File: config.mk
export PLATFORM = ihp-sg13g2
export DESIGN_NAME = ps2_rx_array
export DESIGN_NICKNAME = d
export VERILOG_FILES = /design/src/rtl/ps2_pkg.sv /design/src/rtl/ps2_rx_chan.sv /design/src/rtl/ps2_rx_array.sv
export SDC_FILE = /design/constraint.sdc
export NUM_CORES = 1
export LEC_CHECK = 0
export BUFFER_PORTS_ARGS = -buffer_cell sg13g2_buf_1
export CAP_MARGIN = 20
export CORE_MARGIN = 17
export CORE_UTILIZATION = 31
export DETAILED_ROUTE_END_ITERATION = 8
export PLACE_DENSITY = 0.59
export SYNTH_ARGS = -nofsm -noshare
export SYNTH_HDL_FRONTEND = slang
export SYNTH_HIERARCHICAL = 1
export SYNTH_SLANG_ARGS = --single-unit
File: constraint.sdc
create_clock -name clk -period 2 [get_ports clk]
set_input_delay 0.2 -clock clk [delete_from_list [all_inputs] [get_ports clk]]
set_output_delay 0.2 -clock clk [all_outputs]
set_load 0.03 [all_outputs]
File: src/rtl/ps2_pkg.sv
// Shared types and helpers for the multi-channel PS/2 device-to-host receiver.
package ps2_pkg;

  typedef enum logic [1:0] {
    ERR_PARITY   = 2'd0,
    ERR_FRAMING  = 2'd1,
    ERR_TIMEOUT  = 2'd2,
    ERR_OVERFLOW = 2'd3
  } err_code_e;

  typedef enum logic [1:0] {
    ST_IDLE,
    ST_DATA,
    ST_PARITY,
    ST_STOP
  } dec_state_e;

  // Width of a channel index; a single channel still gets one bit.
  function automatic int chan_w(input int n);
    return (n <= 1) ? 1 : $clog2(n);
  endfunction

endpackage

File: src/rtl/ps2_rx_chan.sv
// One PS/2 receive channel: pad synchronisers, clock glitch filter, frame
// decoder with timeout, byte FIFO and clock-inhibit when the FIFO is full.
module ps2_rx_chan
  import ps2_pkg::*;
#(
  parameter int FIFO_DEPTH     = 4,
  parameter int FILTER_LEN     = 4,
  parameter int TIMEOUT_CYCLES = 50000
) (
  input  logic       clk,
  input  logic       rst_n,
  input  logic       ps2_clk_in,
  input  logic       ps2_data_in,
  output logic       ps2_clk_oe,
  input  logic       pop,
  output logic       fifo_empty,
  output logic [7:0] fifo_data,
  output logic       err_valid,
  output logic [1:0] err_code
);

  localparam int FW = $clog2(FILTER_LEN + 1);
  localparam int TW = $clog2(TIMEOUT_CYCLES + 1);
  localparam int AW = $clog2(FIFO_DEPTH);
  localparam int CW = AW + 1;
  localparam logic [FW-1:0] FILT_MAX = FW'(FILTER_LEN - 1);
  localparam logic [TW-1:0] TO_MAX   = TW'(TIMEOUT_CYCLES - 1);
  localparam logic [CW-1:0] FULL_CNT = CW'(FIFO_DEPTH);

  logic          clk_s1_q, clk_s2_q, dat_s1_q, dat_s2_q;
  logic          filt_q, filt_d;
  logic [FW-1:0] fcnt_q, fcnt_d;
  logic          fall;

  dec_state_e    state_q, state_d;
  logic [2:0]    bit_cnt_q, bit_cnt_d;
  logic [7:0]    shift_q, shift_d;
  logic          par_q, par_d;
  logic [TW-1:0] to_cnt_q, to_cnt_d;
  logic          err_valid_q, err_valid_d;
  err_code_e     err_code_q, err_code_d;
  logic          push;

  logic [7:0]    mem_q [FIFO_DEPTH];
  logic [AW-1:0] wr_ptr_q, wr_ptr_d, rd_ptr_q, rd_ptr_d;
  logic [CW-1:0] count_q, count_d;
  logic          full, do_pop;
  logic          oe_q, oe_d;

  // The filtered level only follows the pad after FILTER_LEN consecutive disagreeing samples.
  always_comb begin
    filt_d = filt_q;
    fcnt_d = '0;
    if (clk_s2_q != filt_q) begin
      if (fcnt_q == FILT_MAX) filt_d = clk_s2_q;
      else                    fcnt_d = fcnt_q + FW'(1);
    end
  end

  assign fall = filt_q & ~filt_d;

  always_comb begin
    state_d     = state_q;
    bit_cnt_d   = bit_cnt_q;
    shift_d     = shift_q;
    par_d       = par_q;
    to_cnt_d    = '0;
    err_valid_d = 1'b0;
    err_code_d  = err_code_q;
    push        = 1'b0;
    if (fall) begin
      case (state_q)
        ST_IDLE: begin
          if (!dat_s2_q) begin
            state_d   = ST_DATA;
            bit_cnt_d = '0;
          end
        end
        ST_DATA: begin
          shift_d   = {dat_s2_q, shift_q[7:1]};
          bit_cnt_d = bit_cnt_q + 3'd1;
          if (bit_cnt_q == 3'd7) state_d = ST_PARITY;
        end
        ST_PARITY: begin
          par_d   = dat_s2_q;
          state_d = ST_STOP;
        end
        ST_STOP: begin
          state_d = ST_IDLE;
          if (!dat_s2_q) begin
            err_valid_d = 1'b1;
            err_code_d  = ERR_FRAMING;
          end else if (!(^{shift_q, par_q})) begin
            err_valid_d = 1'b1;
            err_code_d  = ERR_PARITY;
          end else if (full && !do_pop) begin
            err_valid_d = 1'b1;
            err_code_d  = ERR_OVERFLOW;
          end else begin
            push = 1'b1;
          end
        end
      endcase
    end else if (state_q != ST_IDLE) begin
      if (to_cnt_q == TO_MAX) begin
        state_d     = ST_IDLE;
        err_valid_d = 1'b1;
        err_code_d  = ERR_TIMEOUT;
      end else begin
        to_cnt_d = to_cnt_q + TW'(1);
      end
    end
  end

  // A push into a full FIFO is legal when the arbiter pops it in the same cycle.
  assign do_pop     = pop & ~fifo_empty;
  assign fifo_empty = (count_q == '0);
  assign full       = (count_q == FULL_CNT);
  assign fifo_data  = mem_q[rd_ptr_q];

  always_comb begin
    wr_ptr_d = push   ? wr_ptr_q + AW'(1) : wr_ptr_q;
    rd_ptr_d = do_pop ? rd_ptr_q + AW'(1) : rd_ptr_q;
    count_d  = count_q + CW'(push) - CW'(do_pop);
    oe_d     = (count_d == FULL_CNT);
  end

  always_ff @(posedge clk or negedge rst_n) begin
    if (!rst_n) begin
      clk_s1_q    <= 1'b1;
      clk_s2_q    <= 1'b1;
      dat_s1_q    <= 1'b1;
      dat_s2_q    <= 1'b1;
      filt_q      <= 1'b1;
      fcnt_q      <= '0;
      state_q     <= ST_IDLE;
      bit_cnt_q   <= '0;
      shift_q     <= '0;
      par_q       <= 1'b0;
      to_cnt_q    <= '0;
      err_valid_q <= 1'b0;
      err_code_q  <= ERR_PARITY;
      wr_ptr_q    <= '0;
      rd_ptr_q    <= '0;
      count_q     <= '0;
      oe_q        <= 1'b0;
    end else begin
      clk_s1_q    <= ps2_clk_in;
      clk_s2_q    <= clk_s1_q;
      dat_s1_q    <= ps2_data_in;
      dat_s2_q    <= dat_s1_q;
      filt_q      <= filt_d;
      fcnt_q      <= fcnt_d;
      state_q     <= state_d;
      bit_cnt_q   <= bit_cnt_d;
      shift_q     <= shift_d;
      par_q       <= par_d;
      to_cnt_q    <= to_cnt_d;
      err_valid_q <= err_valid_d;
      err_code_q  <= err_code_d;
      wr_ptr_q    <= wr_ptr_d;
      rd_ptr_q    <= rd_ptr_d;
      count_q     <= count_d;
      oe_q        <= oe_d;
    end
  end

  always_ff @(posedge clk) begin
    if (push) mem_q[wr_ptr_q] <= shift_q;
  end

  assign ps2_clk_oe = oe_q;
  assign err_valid  = err_valid_q;
  assign err_code   = err_code_q;

endmodule

File: src/rtl/ps2_rx_array.sv
// CHANNELS independent PS/2 receivers merged by a round-robin arbiter into a
// single valid/ready byte stream tagged with the source channel.
module ps2_rx_array
  import ps2_pkg::*;
#(
  parameter int CHANNELS       = 2,
  parameter int FIFO_DEPTH     = 4,
  parameter int FILTER_LEN     = 4,
  parameter int TIMEOUT_CYCLES = 50000
) (
  input  logic                        clk,
  input  logic                        rst_n,
  input  logic [CHANNELS-1:0]         ps2_clk_in,
  input  logic [CHANNELS-1:0]         ps2_data_in,
  output logic [CHANNELS-1:0]         ps2_clk_oe,
  output logic                        out_valid,
  input  logic                        out_ready,
  output logic [7:0]                  out_data,
  output logic [chan_w(CHANNELS)-1:0] out_chan,
  output logic [CHANNELS-1:0]         err_valid,
  output logic [2*CHANNELS-1:0]       err_code
);

  localparam int CHW = chan_w(CHANNELS);

  logic [CHANNELS-1:0] empty, pop;
  logic [7:0]          fdata [CHANNELS];
  logic [CHW-1:0]      ptr_q, ptr_d, grant;
  logic                found, load;
  logic                out_valid_q, out_valid_d;
  logic [7:0]          out_data_q, out_data_d;
  logic [CHW-1:0]      out_chan_q, out_chan_d;

  function automatic logic [CHW-1:0] rr_idx(input logic [CHW-1:0] base, input int k);
    int s;
    s = int'(base) + k;
    if (s >= CHANNELS) s = s - CHANNELS;
    return CHW'(s);
  endfunction

  for (genvar i = 0; i < CHANNELS; i++) begin : g_chan
    ps2_rx_chan #(
      .FIFO_DEPTH    (FIFO_DEPTH),
      .FILTER_LEN    (FILTER_LEN),
      .TIMEOUT_CYCLES(TIMEOUT_CYCLES)
    ) u_chan (
      .clk        (clk),
      .rst_n      (rst_n),
      .ps2_clk_in (ps2_clk_in[i]),
      .ps2_data_in(ps2_data_in[i]),
      .ps2_clk_oe (ps2_clk_oe[i]),
      .pop        (pop[i]),
      .fifo_empty (empty[i]),
      .fifo_data  (fdata[i]),
      .err_valid  (err_valid[i]),
      .err_code   (err_code[2*i +: 2])
    );
  end

  // Scan from the pointer upwards; the lowest offset that has data wins.
  always_comb begin
    found = 1'b0;
    grant = '0;
    for (int k = CHANNELS - 1; k >= 0; k--) begin
      if (!empty[rr_idx(ptr_q, k)]) begin
        found = 1'b1;
        grant = rr_idx(ptr_q, k);
      end
    end
  end

  always_comb begin
    load        = found && (!out_valid_q || out_ready);
    pop         = '0;
    out_valid_d = out_valid_q;
    out_data_d  = out_data_q;
    out_chan_d  = out_chan_q;
    ptr_d       = ptr_q;
    if (load) begin
      pop[grant]  = 1'b1;
      out_valid_d = 1'b1;
      out_data_d  = fdata[grant];
      out_chan_d  = grant;
      ptr_d       = rr_idx(grant, 1);
    end else if (out_ready) begin
      out_valid_d = 1'b0;
    end
  end

  always_ff @(posedge clk or negedge rst_n) begin
    if (!rst_n) begin
      ptr_q       <= '0;
      out_valid_q <= 1'b0;
      out_data_q  <= '0;
      out_chan_q  <= '0;
    end else begin
      ptr_q       <= ptr_d;
      out_valid_q <= out_valid_d;
      out_data_q  <= out_data_d;
      out_chan_q  <= out_chan_d;
    end
  end

  assign out_valid = out_valid_q;
  assign out_data  = out_data_q;
  assign out_chan  = out_chan_q;

endmodule

Word-level counts from Yosys, hierarchy flattened
Memory sizes are Yosys's and may differ from the RTL's.
Cells that the tools add are included.
{"block": "totals", "mem_count": 2, "ramBits": 64, "word_cells": 228, "inputBits": 7, "register_bits": 109}
{"block": "classes", "bitwise_logic": 9, "n_reduce_logical": 33, "mux": 91, "eq_ne": 28, "magnitude_cmp": 8, "n_addsub": 19}
{"memory": "g_chan[0].u_chan.mem_q", "depth": 4, "width": 8, "read_ports": 1, "rd_ports_with_merged_regs": 0, "write_ports": 1, "line": "ps2_rx_chan.sv:44", "text": "logic [7:0] mem_q [FIFO_DEPTH];"}
{"memory": "g_chan[1].u_chan.mem_q", "depth": 4, "width": 8, "read_ports": 1, "rd_ports_with_merged_regs": 0, "write_ports": 1, "line": "ps2_rx_chan.sv:44"}
{"cell": "$mux 16", "count": 6}
{"cell": "$mux 2", "count": 25}
{"cell": "$mux 1", "count": 46}
{"cell": "$add 16x1->16 const B", "count": 2}
{"cell": "$eq 16x16->1 const B", "count": 2}
{"cell": "$mux 8", "count": 3}
{"cell": "$eq 3x3->1 const B", "count": 6}
{"cell": "$mux 3", "count": 6}
{"cell": "$reduce_bool 2->1", "count": 9}
{"cell": "$reduce_xor 9->1", "count": 2}
{"cell": "$pmux 2 s4", "count": 2}
{"cell": "$reduce_and 4->1", "count": 4}
{"cell": "$add 3x1->3 const B", "count": 4}
{"cell": "$ne 3x3->1 const B", "count": 4}
{"cell": "$pmux 3 s2", "count": 2}
{"cell": "$add 2x1->2 const B", "count": 4}
{"cell": "$eq 2x2->1 const B", "count": 4}
{"cell": "$ne 2x2->1 const B", "count": 4}
{"cell": "$ne 4x4->1 const B", "count": 2}
{"cell": "$reduce_and 2->1", "count": 4}
{"cell": "$add 3x1->3", "count": 2}
{"cell": "$eq 3x2->1 const B", "count": 2}
{"cell": "$ge 2x2->1 const B", "count": 3}
{"cell": "$logic_not 3->1", "count": 2}
{"cell": "other kinds (17)", "count": 38}

Longest topological paths before layout
Gate-level depths: netlist (run 1).
{"block": "logic_depth", "word_depth": 23, "mapped_depth": 12}

By module
Netlist (run 1), hierarchy kept.
{"module": "ps2_rx_chan at g_chan[0].u_chan", "cells_each": 319, "area_per_inst_um2": 6941.8, "instances": 1}
{"module": "ps2_rx_chan at g_chan[1].u_chan", "cells_each": 316, "area_per_inst_um2": 6883.7, "instances": 1}
{"module": "ps2_rx_array", "cells_each": 70, "area_per_inst_um2": 1166.4, "instances": 1}

Worst setup path before layout (run 1)
OpenSTA, ideal clock, no wires.
{"block": "synth_path", "path_type": "flip-flop to flip-flop", "start": "reg g_chan[0].u_chan.count_q[0]", "end": "mem g_chan[0].u_chan.mem_q[1][1]", "required_time_ns": 1.878, "setup_slack_ns": 0.132, "arrival_time_ns": 1.746, "path_stages_with_launch": 13, "cell_sequence": "dfrbpq_1 buf_1 nor3_1 or2_1 buf_4 a21oi_1 nor3_1 nor4_1 mux2_1 buf_8 nand3b_1 buf_4 mux2_1"}
{"block": "synth_via", "elab_chain_len": 20, "elab_cells_between_ends": 28, "cone_classes": "order compare: 2; eq/ne: 1; mux: 18; bitwise: 2; reduce/logical: 5"}
{"item": "from (decl)", "line": "ps2_rx_chan.sv:46", "text": "logic [CW-1:0] count_q, count_d;"}
{"item": "from (signal assigned)", "line": "ps2_rx_chan.sv:163", "text": "count_q <= count_d;"}
{"item": "$logic_not 3->1 (*)", "line": "ps2_rx_chan.sv:117", "text": "assign fifo_empty = (count_q == '0);"}
{"item": "named net empty[0]", "line": "ps2_rx_array.sv:26", "text": "logic [CHANNELS-1:0] empty, pop;"}
{"item": "$mux 1 (not written as such) (2 in a row)", "line": "ps2_rx_array.sv:65", "text": "if (!empty[rr_idx(ptr_q, k)]) begin"}
{"item": "$mux 1 (2 in a row)", "line": "ps2_rx_array.sv:65"}
{"item": "$lt 1x2->1 (not written as such) or $ge 1x1->1 (tied branches)", "line": "ps2_rx_array.sv:80", "text": "pop[grant] = 1'b1;"}
{"item": "$logic_and 1x1->1 (not written as such)", "line": "ps2_rx_array.sv:80"}
{"item": "$mux 1 (not written as such)", "line": "ps2_rx_array.sv:80"}
{"item": "$demux 1 s1", "line": "ps2_rx_array.sv:80"}
{"item": "(+1 left out)"}
{"item": "named net pop[0]", "line": "ps2_rx_array.sv:26"}
{"item": "(+2 left out)"}
{"item": "$logic_and 1x1->1 (*)", "line": "ps2_rx_chan.sv:96", "text": "end else if (full && !do_pop) begin"}
{"item": "$mux 1 (*)", "line": "ps2_rx_chan.sv:96"}
{"item": "$mux 1 (*)", "line": "ps2_rx_chan.sv:93", "text": "end else if (!(^{shift_q, par_q})) begin"}
{"item": "$mux 1 (*)", "line": "ps2_rx_chan.sv:90", "text": "if (!dat_s2_q) begin"}
{"item": "$mux 1 (*)", "line": "ps2_rx_chan.sv:72", "text": "case (state_q)"}
{"item": "$mux 1 (*)", "line": "ps2_rx_chan.sv:71", "text": "if (fall) begin"}
{"item": "$mux 1 (*)", "line": "ps2_rx_chan.sv:169", "text": "if (push) mem_q[wr_ptr_q] <= shift_q;"}
{"item": "$mux 1 (not written as such) (*)", "line": "ps2_rx_chan.sv:169"}
{"item": "to (decl)", "line": "ps2_rx_chan.sv:44"}
Mark *: on every way through the listed nets, which the timed path passes. The rest lies on a longest branch. The select of a mux whose other input is x is not followed.

Worst setup path in the final report (run 1)
{"block": "layout_path", "start": "reg g_chan[0].u_chan.count_q[2]", "end": "mem g_chan[0].u_chan.mem_q[3][3]"}
Same word-level chain as after synthesis.

==> results of run 1 <==
==> per-stage QoR <==
| step | instances | worst slack, ps | instance area (sq um) |
|---|---|---|---|
| 4_1_cts | 885 | 38.17 | 17310 |
| 3_5_place_dp | 819 | 20.40 | 15670 |
| 6_report | 886 | 161.3 | 17330 |
| 2_1_floorplan | 767 | 131.8 | 15440 |
| 3_3_place_gp | 819 | 96.51 | 15670 |
| 5_1_grt | 886 | 21.05 | 17330 |
==> cells in the mapped netlist (all sizes together) (15+ instances only) <==
cell type and count:
buf 37, dfrbpq 173, inv 34, mux2 90
mux4 16, nand2 34, nand3 24, nor2 63
nor4 15, o21ai 29, xnor2 43, xor2 17
==> power groups by stage <==
stage | sequential (mW) | combinational [mW] | clock (mW)
global placement | 5.47 | 1.61 | 0
detailed placement | 5.47 | 1.62 | 0
floorplan | 5.46 | 1.30 | 0
CTS | 5.43 | 1.63 | 3.55
finish | 5.43 | 1.62 | 3.49
global route | 5.47 | 1.77 | 3.72
==> cell families after synthesis <==
group,count (synthesis),share of synthesized area (%)
compound gates,70,4.995
flops,173,56.53
other cells,2,0.09682
simple gates,223,13.51
xor+xnor,60,5.809
mux,106,14.98
buf+inv,71,4.079
==> how the worst min path moves through the flow <==
stage | start | endpoint | slack [ps] | cells after the start
after floorplan | g_chan[0].u_chan/clk_s1_q | g_chan[0].u_chan/clk_s2_q | 180 | 0
after global placement | g_chan[1].u_chan/dat_s1_q | g_chan[1].u_chan/dat_s2_q | 180 | 0
after detailed placement | g_chan[0].u_chan/clk_s1_q | g_chan[0].u_chan/clk_s2_q | 180 | 0
after CTS | g_chan[1].u_chan/dat_s1_q | g_chan[1].u_chan/dat_s2_q | 190 | 0
after global routing | g_chan[1].u_chan/dat_s1_q | g_chan[1].u_chan/dat_s2_q | 190 | 0
final | rst_n | g_chan[0].u_chan/clk_s1_q | 190 | 1
==> layer usage <==
layer   vias to the layer above  track usage (%)  part of all wire [%]
Metal1                     2910                -                     -
Metal2                     2306            11.26                    53
Metal3                       61            7.734                    46
Metal4                        2                0                   1.4
Metal5                        -                0                  0.22
==> registers in the layout, indices dropped and copies added (netlist names), 4 cells and up <==
register                 count
out_data                     8
g_chan.u_chan/err_code       4
g_chan.u_chan/fcnt_q         6
g_chan.u_chan/mem_q         64
g_chan.u_chan/state_q        4
g_chan.u_chan/rd_ptr_q       4
g_chan.u_chan/count_q        6
g_chan.u_chan/shift_q       16
g_chan.u_chan/bit_cnt_q      6
g_chan.u_chan/to_cnt_q      32
g_chan.u_chan/wr_ptr_q       4
==> final cells by class <==
class	instances	area, sq um	area share [%]
clock inverters	13	70.76	0.4083
flip-flops and latches	173	8475	48.90
repair buffers	94	733.0	4.229
clock buffers	49	1504	8.679
tie cells	64	464.5	2.680
multi-input cells	459	5899	34.03
inverters	34	185.1	1.068
==> what timing repair did <==
| item | 4_1_cts | 5_1_grt |
|---|---|---|
| resized for setup | 0 | 2 |
| hold buffers | 4 | 0 |
| setup endpoints to repair | 0 | 32 |
| hold endpoints to repair | 4 | 0 |
| setup buffers | 0 | 1 |
==> placed cells by master, fill, tap and decap left out, types with 24 or more instances in the layout <==
master / count
nand2_1: 34
xnor2_1: 43
buf_8: 33
mux2_1: 88
nor2_1: 62
tiehi: 64
dfrbpq_1: 173
buf_1: 85
inv_1: 47
o21ai_1: 29
nand3_1: 24
==> summary.md, run 1 <==
| Metric | Value |
|---|---|
| Status | complete, but fails checks |
| Violated checks | fanout limit |
| Antenna violations before repair | 0 |
| Family with the most delay on the worst path | simple AND/OR/NAND/NOR gates |
| Wire length on Metal2 | ~12000 microns |
| CTS root buffer | buf_8 |
| Clk buf depth | 3 |
| Clock Latency Late Sink | 370 ps |
| I/O pins | 25 |
| Top cells by area, synth | dfrbpq_1 57%, mux2_1 11%, xnor2_1 4.2% |
| N_taps | 0 |
| Vias in the first global route | 5679 |
| # fillers | between 2000 and 3000 |
| Sequential share of power | 51.5% |
| First-pass GRT wire length | around 36000 microns |
| Slew Viols, Final | 0 |
| Seq/Total Area, Yosys | 56.53% |
| Finished Core Util | 36.67% |
| TNS Setup | 0 ps |
| TritonRoute pass-1 iters | 4 |
| Clock sinks | 173 |
| Synthesis-to-finish area growth | 15.60% |
| CP Buf/Inv Count | 2 |
| DR WL Metal4 | around 300 microns |
| Die W | 253.9 microns |
| Largest net degree at the start of global routing | 17 |
| DIE AREA | 0.06447 sq mm |
| Share of layout cells above drive strength 1 | 6.998% |
| GRT overflow | 0 |
| Unrepaired setup endpoints after global routing | false |
| Post-detail-place hpwl | 15870 microns |
| Setup crit end | g_chan[0].u_chan/mem_q[3][3] |
| Die height | 253.9 microns |
| Total CTS buffers | 49 |
| Fin nets | 882 |
| Crit path capture type | flip-flop |
| Crit Path Max Fanout | 8 |
| Tcrit/Tclk final | between 90% and 100% |
| Switching power | approximately 2.1 mW |
| Yosys top cell area share | a little under three fifths |
| Core area | roughly 0.047 sq mm |
| Relative slew slack | 83.43% |
| Final worst hold slack | 186.4 ps |
| CP max stage cell | and3_1 |
| Pwr dens | 607.9 mW/mm^2 |
| Syn_area_per_cell | ~21 sq um |
| Unique masters post-synth | 35 |
| Pleak | 1967 nW |
| Cell count along the critical path | 10 |
| Drt drc | 0 |
| Sw frac | 20.27% |
| Antenna viol nets, final | 0 |
| Via count | 5279 |
| Max Clock Skew | 6.697 ps |
| Netlist Area Pre-Place | 0.01499 sq mm |
| Worst r2r dst | g_chan[0].u_chan/mem_q[3][3] |
| Final wirelength | between 20000 and 25000 microns |
| Register-to-Register Path Depth | 10 |
| Reg2Reg Setup Slack | 160 ps |
| Slew @ Worst Pin | 415.4 ps |
| Synth area leader | dfrbpq_1 |
| Comb pwr share | 15.3% |
| Post-Synthesis Cells | 705 |
| Fmax | 543.9 MHz |
| Antenna cells | 0 |
| Synth warn | 5 |
| Starting Density | 31.72% |
| Routed WL per cell | 24.70 microns |
| Metal3 routed WL | between 10000 and 15000 microns |
| Clk pin slew, worst setup/hold paths | 30 ps |
| Critical path origin | g_chan[0].u_chan/count_q[2] |
| Finish-stage setup viols | 0 |
| Max H-tree Level | 5 |
| Hold Path Class | in2async |
| DR iter-0 viols | 175 |
| Worst setup SP type | flip-flop |
| Highest ir drop seen on vdd | approximately 0.0066 V |
| Critical R2R Launch | g_chan[0].u_chan/count_q[2] |
| Seq cells post-synth | roughly 170 |
| Critical path type | reg2reg |
| Power after layout | 10.54 mW |
| Total GRT Usage | 4.659% |
| Cell Rows | 57 |
| Clock power frac | 33.1% |
| Hold Vio Cnt, Final | 0 |
| Drt via density | 5.958 |
| CP max stage delay | 310 ps |
| Crit path cell chain | nor3_1 -> buf_1 -> a21o_1 -> a21oi_1 -> nor3_2 -> nor4_1 -> mux2_1 -> buf_1 -> and3_1 -> mux2_1 |
| P_int | 8.398 mW |
| Crit path DAT | 2090 ps |
| Max-fanout violation count | 1 |
| Final GP Congestion | roughly 0.45 |
| Crit path time final | approximately 1800 ps |
| Max_cap viols | 0 |
| WP data required | 2250 ps |
| Port Buffers | 24 |
| Primary FF master, synth | dfrbpq_1 |
| CTS tree | built |
(Power assumes the default switching activity.)
==> run 2, diff against run 1 <==
- CORE_UTILIZATION: 31 -> 50
- PLACE_DENSITY: 0.59 -> 0.83
==> summary.md, run 2 (same netlist as run 1, synthesis figures left out) <==
| Metric | Value |
|---|---|
| Power after layout | 10.54 mW |
| Final GP Congestion | 0.4564 |
| Drt drc | 0 |
| Clk pin slew, worst setup/hold paths | 30 ps |
| Max Clock Skew | 12.45 ps |
| N_taps | 0 |
| Comb pwr share | 15.3% |
| Post-detail-place hpwl | 15150 microns |
| Starting Density | 51.01% |
| Core area | 0.02939 sq mm |
| TNS Setup | 0 ps |
| Antenna violations before repair | 0 |
| Max-fanout violation count | 1 |
| Crit path capture type | flip-flop |
| DP Area | 0.01557 sq mm |
| Critical path type | reg2reg |
| Clock sinks | 173 |
| Cell Rows | 45 |
| Antenna viol nets, final | 0 |
| Max H-tree Level | 5 |
| Metal2 usage | about 17% |
| P_int | between 8 and 9 mW |
| Sequential share of power | about half |
| Clock Latency Late Sink | approximately 380 ps |
| Fmax | 528.0 MHz |
| Final wirelength | 21590 microns |
| Pleak | 876.4 nW |
| Slew Viols, Final | 0 |
| Port Buffers | 24 |
| Die height | 207.2 microns |
| GR Layer Usage Metal3 | 10.81% |
| Busiest grt layer | Metal2 |
| WP data required | 2260 ps |
| Drt via density | 6.159 |
| Clk buf depth | 3 |
| Final worst hold slack | 121.4 ps |
| Slew @ Worst Pin | 537.5 ps |
| CTS tree | built |
| Vias in the first global route | 5506 |
| First-pass GRT wire length | 34950 microns |
| Clock power frac | 33.2% |
| Antenna cells | 0 |
| Max_cap viols | 0 |
| Worst setup SP type | flip-flop |
| Largest regs | g_chan.u_chan/mem_q: 64 flops, g_chan.u_chan/to_cnt_q: 32 flops, g_chan.u_chan/shift_q: 16 flops |
| Pwr dens | 612.3 mW/mm^2 |
| Total CTS buffers | 49 |
| Max reg flops | 64 |
| Crit path DAT | 2150 ps |
| I/O pins | 25 |
| Die W | 207.2 microns |
| Hold Vio Cnt, Final | 0 |
| Largest net degree at the start of global routing | 17 |
| Routed WL per cell | 24.75 microns |
| Metal4 Track Usage GR | 0.2576% |
| Via count | between 5000 and 6000 |
| Crit Path Max Fanout | 8 |
| Tcrit/Tclk final | 94.69% |
| Total GRT Usage | 6.943% |
| Setup Buffers After CTS | 0 |
| DIE AREA | 0.04292 sq mm |
| Top reg by flops | g_chan.u_chan/mem_q |
| # fillers | 1438 |
| Status | complete, but fails checks |
| Synthesis-to-finish area growth | 14.87% |
| GRT overflow | 0 |
| Leading cell type in the layout, fill and taps excluded | dfrbpq_1 |
| Highest ir drop seen on vdd | 0.005454 V |
| Finished Cell Area | ~0.017 sq mm |
| Sw frac | between 20% and 30% |
| TritonRoute pass-1 iters | 5 |
| Most frequent cells in the layout | 173 x dfrbpq_1, 88 x mux2_1, 72 x buf_1 |
| Switching power | 2.156 mW |
| Fin nets | 868 |
| CTS root buffer | buf_8 |
| Violated checks | fanout limit |
| Share of layout cells above drive strength 1 | 6.995% |
| Unrepaired setup endpoints after global routing | false |
| Crit path time final | about 1900 ps |
| DR iter-0 viols | approximately 260 |
| Hold Path Class | in2async |
| Finish-stage setup viols | 0 |
| Relative slew slack | roughly 80% |
-- run 2: cell count changes in the layout (fill, tap and decap cells not counted), sizes merged --
cell  previous run  this run
buf            139       125
-- run 2: metal layers --
metal   vias up  wire [microns]
Metal3       79            9392
Metal4        0             519
Metal2     2413           11670
Metal1     2879               -
Metal5        -               0
-- run 2: worst max-delay path: stages (launching register included) --
cell	delay [ps]
dfrbpq_1	220
nor3_1	200
a21o_1	180
a21oi_1	50
nor3_1	230
buf_1	160
or4_1	100
mux2_2	150
or3_1	260
mux2_1	230
-- run 2: worst paths after layout --
kind | cells past startpoint | slack (ps) | endpoint | from
worst max-delay path | 9 | 110 | g_chan[0].u_chan/mem_q[0][7] | g_chan[1].u_chan/count_q[0]
worst min-delay path | 1 | 120 | g_chan[0].u_chan/to_cnt_q[4] | rst_n
worst max register to register | 9 | 110 | g_chan[0].u_chan/mem_q[0][7] | g_chan[1].u_chan/count_q[0]
worst min register to register | 0 | 190 | g_chan[1].u_chan/dat_s2_q | g_chan[1].u_chan/dat_s1_q
max in group asynchronous | 4 | 1230 | out_data[7] | rst_n
min in group clk | 0 | 190 | g_chan[1].u_chan/dat_s2_q | g_chan[1].u_chan/dat_s1_q
-- run 2: cell type report --
| class | instances | area [sq um] | area share (%) |
|---|---|---|---|
| flip-flops and latches | 173 | 8475 | 49.21 |
| repair buffers | 80 | 624.2 | 3.624 |
| clock inverters | 13 | 70.76 | 0.4109 |
| clock buffers | 49 | 1504 | 8.734 |
| multi-input cells | 459 | 5899 | 34.25 |
| inverters | 34 | 185.1 | 1.075 |
| tie cells | 64 | 464.5 | 2.697 |
-- run 2: stage by stage --
step	setup WS [ps]	std cells	utilization, %
2_1_floorplan	131.8	767	-
3_3_place_gp	179.1	806	52.99
4_1_cts	55.92	872	58.57
6_report	106.1	872	58.59
3_5_place_dp	74.65	806	52.99
5_1_grt	12.92	872	58.59
-- run 2: timing repair --
item	CTS	global route
setup endpoints to repair	0	45
endpoints found under the hold margin	4	0
hold buffers	4	0
resized for setup	0	1
-- run 2: power groups by stage --
stage	logic, mW	registers (mW)	clock network, mW
after floorplan	1.30	5.46	0
after global placement	1.56	5.46	0
after detailed placement	1.59	5.47	0
after CTS	1.60	5.44	3.54
after global routing	1.75	5.48	3.70
final	1.61	5.44	3.50
==> run 3, diff against run 2 <==
- CELL_PAD_IN_SITES_DETAIL_PLACEMENT: not set -> 1
- CELL_PAD_IN_SITES_GLOBAL_PLACEMENT: not set -> 2
- CORE_UTILIZATION: 50 -> 41
- PLACE_DENSITY: 0.83 -> 0.89
- SLEW_MARGIN: not set -> 20
==> summary.md, run 3 (same netlist as run 1, synthesis figures left out) <==
| Metric | Value |
|---|---|
| Fmax | between 500 and 600 MHz |
| Finished Core Util | between 40 and 50% |
| Power after layout | between 10 and 15 mW |
| Drt drc | 0 |
| Port Buffers | 24 |
| Finish-stage setup viols | 0 |
| Crit path DAT | 2100 ps |
| DIE AREA | 0.05073 sq mm |
| Antenna cells | 0 |
| Slew @ Worst Pin | 493.6 ps |
| Antenna viol nets, final | 0 |
| # fillers | 2293 |
| FF+latch area | 0.008475 sq mm |
| Leading cell type in the layout, fill and taps excluded | dfrbpq_1 |
| Core area | 0.03602 sq mm |
| GRT overflow | 0 |
| Violated checks | fanout limit |
| Drt via density | 6.130 |
| DR iter-0 viols | 217 |
| CP most frequent cell | nor3_1 |
| Largest net degree at the start of global routing | 17 |
| CP Buf/Inv Count | 0 |
| Slew Viols, Final | 0 |
| Switching power | ~2.2 mW |
| Max_cap viols | 0 |
| Unrepaired setup endpoints after global routing | true |
| Clock Latency Late Sink | 370 ps |
| Fin nets | about 900 |
| Routed WL per cell | 26.93 microns |
| Max H-tree Level | 5 |
| Crit Path Max Fanout | 8 |
| Final GP Congestion | 0.4544 |
| TritonRoute pass-1 iters | 4 |
| Clock sinks | 173 |
| Max-fanout violation count | 1 |
| Top reg by flops | g_chan.u_chan/mem_q |
| Hold Path Class | in2reg |
| Tcrit/Tclk final | 92.81% |
| Family with the most delay on the worst path | simple AND/OR/NAND/NOR gates |
| Share of layout cells above drive strength 1 | under 10% |
| P_int | about 8.4 mW |
| I/O pins | 25 |
| Clk buf depth | 3 |
| Post-detail-place hpwl | about 17000 microns |
| Largest regs | g_chan.u_chan/mem_q: 64 flops, g_chan.u_chan/to_cnt_q: 32 flops, g_chan.u_chan/shift_q: 16 flops |
| Relative slew slack | 80.31% |
| Clock power frac | between 30 and 40% |
| Pleak | between 1000 and 1500 nW |
| WP data required | 2250 ps |
| TNS Setup | 0 ps |
| Total CTS buffers | 49 |
| N_taps | 0 |
| Pwr dens | 610.9 mW/mm^2 |
| Via count | 5407 |
| Final wirelength | 23750 microns |
| Worst setup SP type | flip-flop |
| Max Clock Skew | between 10 and 15 ps |
| Sw frac | about a fifth |
| CP max stage delay | 420 ps |
| Crit path cell chain | nor3_1 -> nor2_2 -> nor3_2 -> nor2_1 -> a21o_1 -> nor3_1 -> mux2_2 -> nand3_1 -> mux2_1 |
| Highest ir drop seen on vdd | 0.008504 V |
| Cell Rows | 50 |
| Sequential share of power | roughly half |
| Critical path type | reg2reg |
| Hold Vio Cnt, Final | 0 |
| Starting Density | 41.63% |
| Comb pwr share | between 15 and 20% |
| CTS tree | built |
| First-pass GRT wire length | 38490 microns |
| CTS root buffer | buf_8 |
| Crit path capture type | flip-flop |
| Multi-input logic area | 0.005908 sq mm |
| Vias in the first global route | 5915 |
| Total GRT Usage | ~6.4% |
| Die height | 225.2 microns |
| Clk pin slew, worst setup/hold paths | 30 ps |
| Most frequent cells in the layout | 173 x dfrbpq_1, 88 x mux2_1, 83 x buf_1 |
| Antenna violations before repair | 0 |
| Max reg flops | 64 |
| Synthesis-to-finish area growth | 15.44% |
| CP max stage cell | nand3_1 |
| Die W | 225.2 microns |
| Status | complete, but fails checks |
| Crit path time final | roughly 1900 ps |
run 3: cell types whose count changed in the layout (fill, tap and decap cells not counted), sizes merged:
cell	previous run	this run
buf	125	135
run 3: worst paths after layout:
| path | from | end | slack, ps | cells past startpoint |
|---|---|---|---|---|
| min in group asynchronous | rst_n | g_chan[0].u_chan/shift_q[5] | 170 | 1 |
| min | out_ready | out_data[6] | 130 | 4 |
| max | g_chan[0].u_chan/count_q[0] | g_chan[1].u_chan/mem_q[3][5] | 140 | 9 |
| min reg2reg | g_chan[0].u_chan/clk_s1_q | g_chan[0].u_chan/clk_s2_q | 190 | 0 |
| max in group asynchronous | rst_n | g_chan[0].u_chan/dat_s1_q | 1210 | 4 |
| max reg2reg | g_chan[0].u_chan/count_q[0] | g_chan[1].u_chan/mem_q[3][5] | 140 | 9 |
run 3: metal layers:
layer / GRT usage [%] / wire, microns / vias to the layer above
Metal1: - / - / 2905
Metal2: 16.31 / 13610 / 2462
Metal3: 9.871 / 9949 / 40
Metal4: 0 / 196 / 0
Metal5: 0 / 0 / -
run 3: repair_timing:
action                                  CTS  global route
endpoints found under the setup margin    0            50
hold buffers                              4             0
resized for setup                         0             3
endpoints found under the hold margin     4             0
setup buffers                             0             1
run 3: area by class of cell:
class	instances	share of cell area [%]
inverter	34	1.069
timing repair buffer	90	4.047
multi-input combinational	459	34.13
sequential	173	48.97
tie	64	2.684
clock buffer	49	8.691
clock inverter	13	0.4088
run 3: per-stage QoR:
| step | cells | setup WS (ps) | hold WS (ps) | area, sq um |
|---|---|---|---|---|
| after floorplan | 767 | 131.8 | 183.6 | 15440 |
| after global placement | 815 | 134.1 | 185.1 | 15640 |
| after detailed placement | 815 | 46.55 | 185.9 | 15640 |
| after CTS | 881 | 16.96 | 107.5 | 17280 |
| after global routing | 882 | -11.45 | 127.9 | 17310 |
| final | 882 | 143.8 | 134.9 | 17310 |
run 3: worst register-to-register path, stage by stage (launching register included):
cell and delay (ps):
dfrbpq_1 190, nor3_1 190, nor2_2 80, nor3_2 100, nor2_1 90, a21o_1 150, nor3_1 120, mux2_2 160
nand3_1 420, mux2_1 230
run 3: power by group through the flow:
stage	registers [mW]	logic (mW)	clock network [mW]
3_5_place_dp	5.46	1.65	0
3_3_place_gp	5.44	1.63	0
6_report	5.42	1.66	3.50
2_1_floorplan	5.46	1.30	0
5_1_grt	5.46	1.83	3.71
4_1_cts	5.42	1.67	3.56
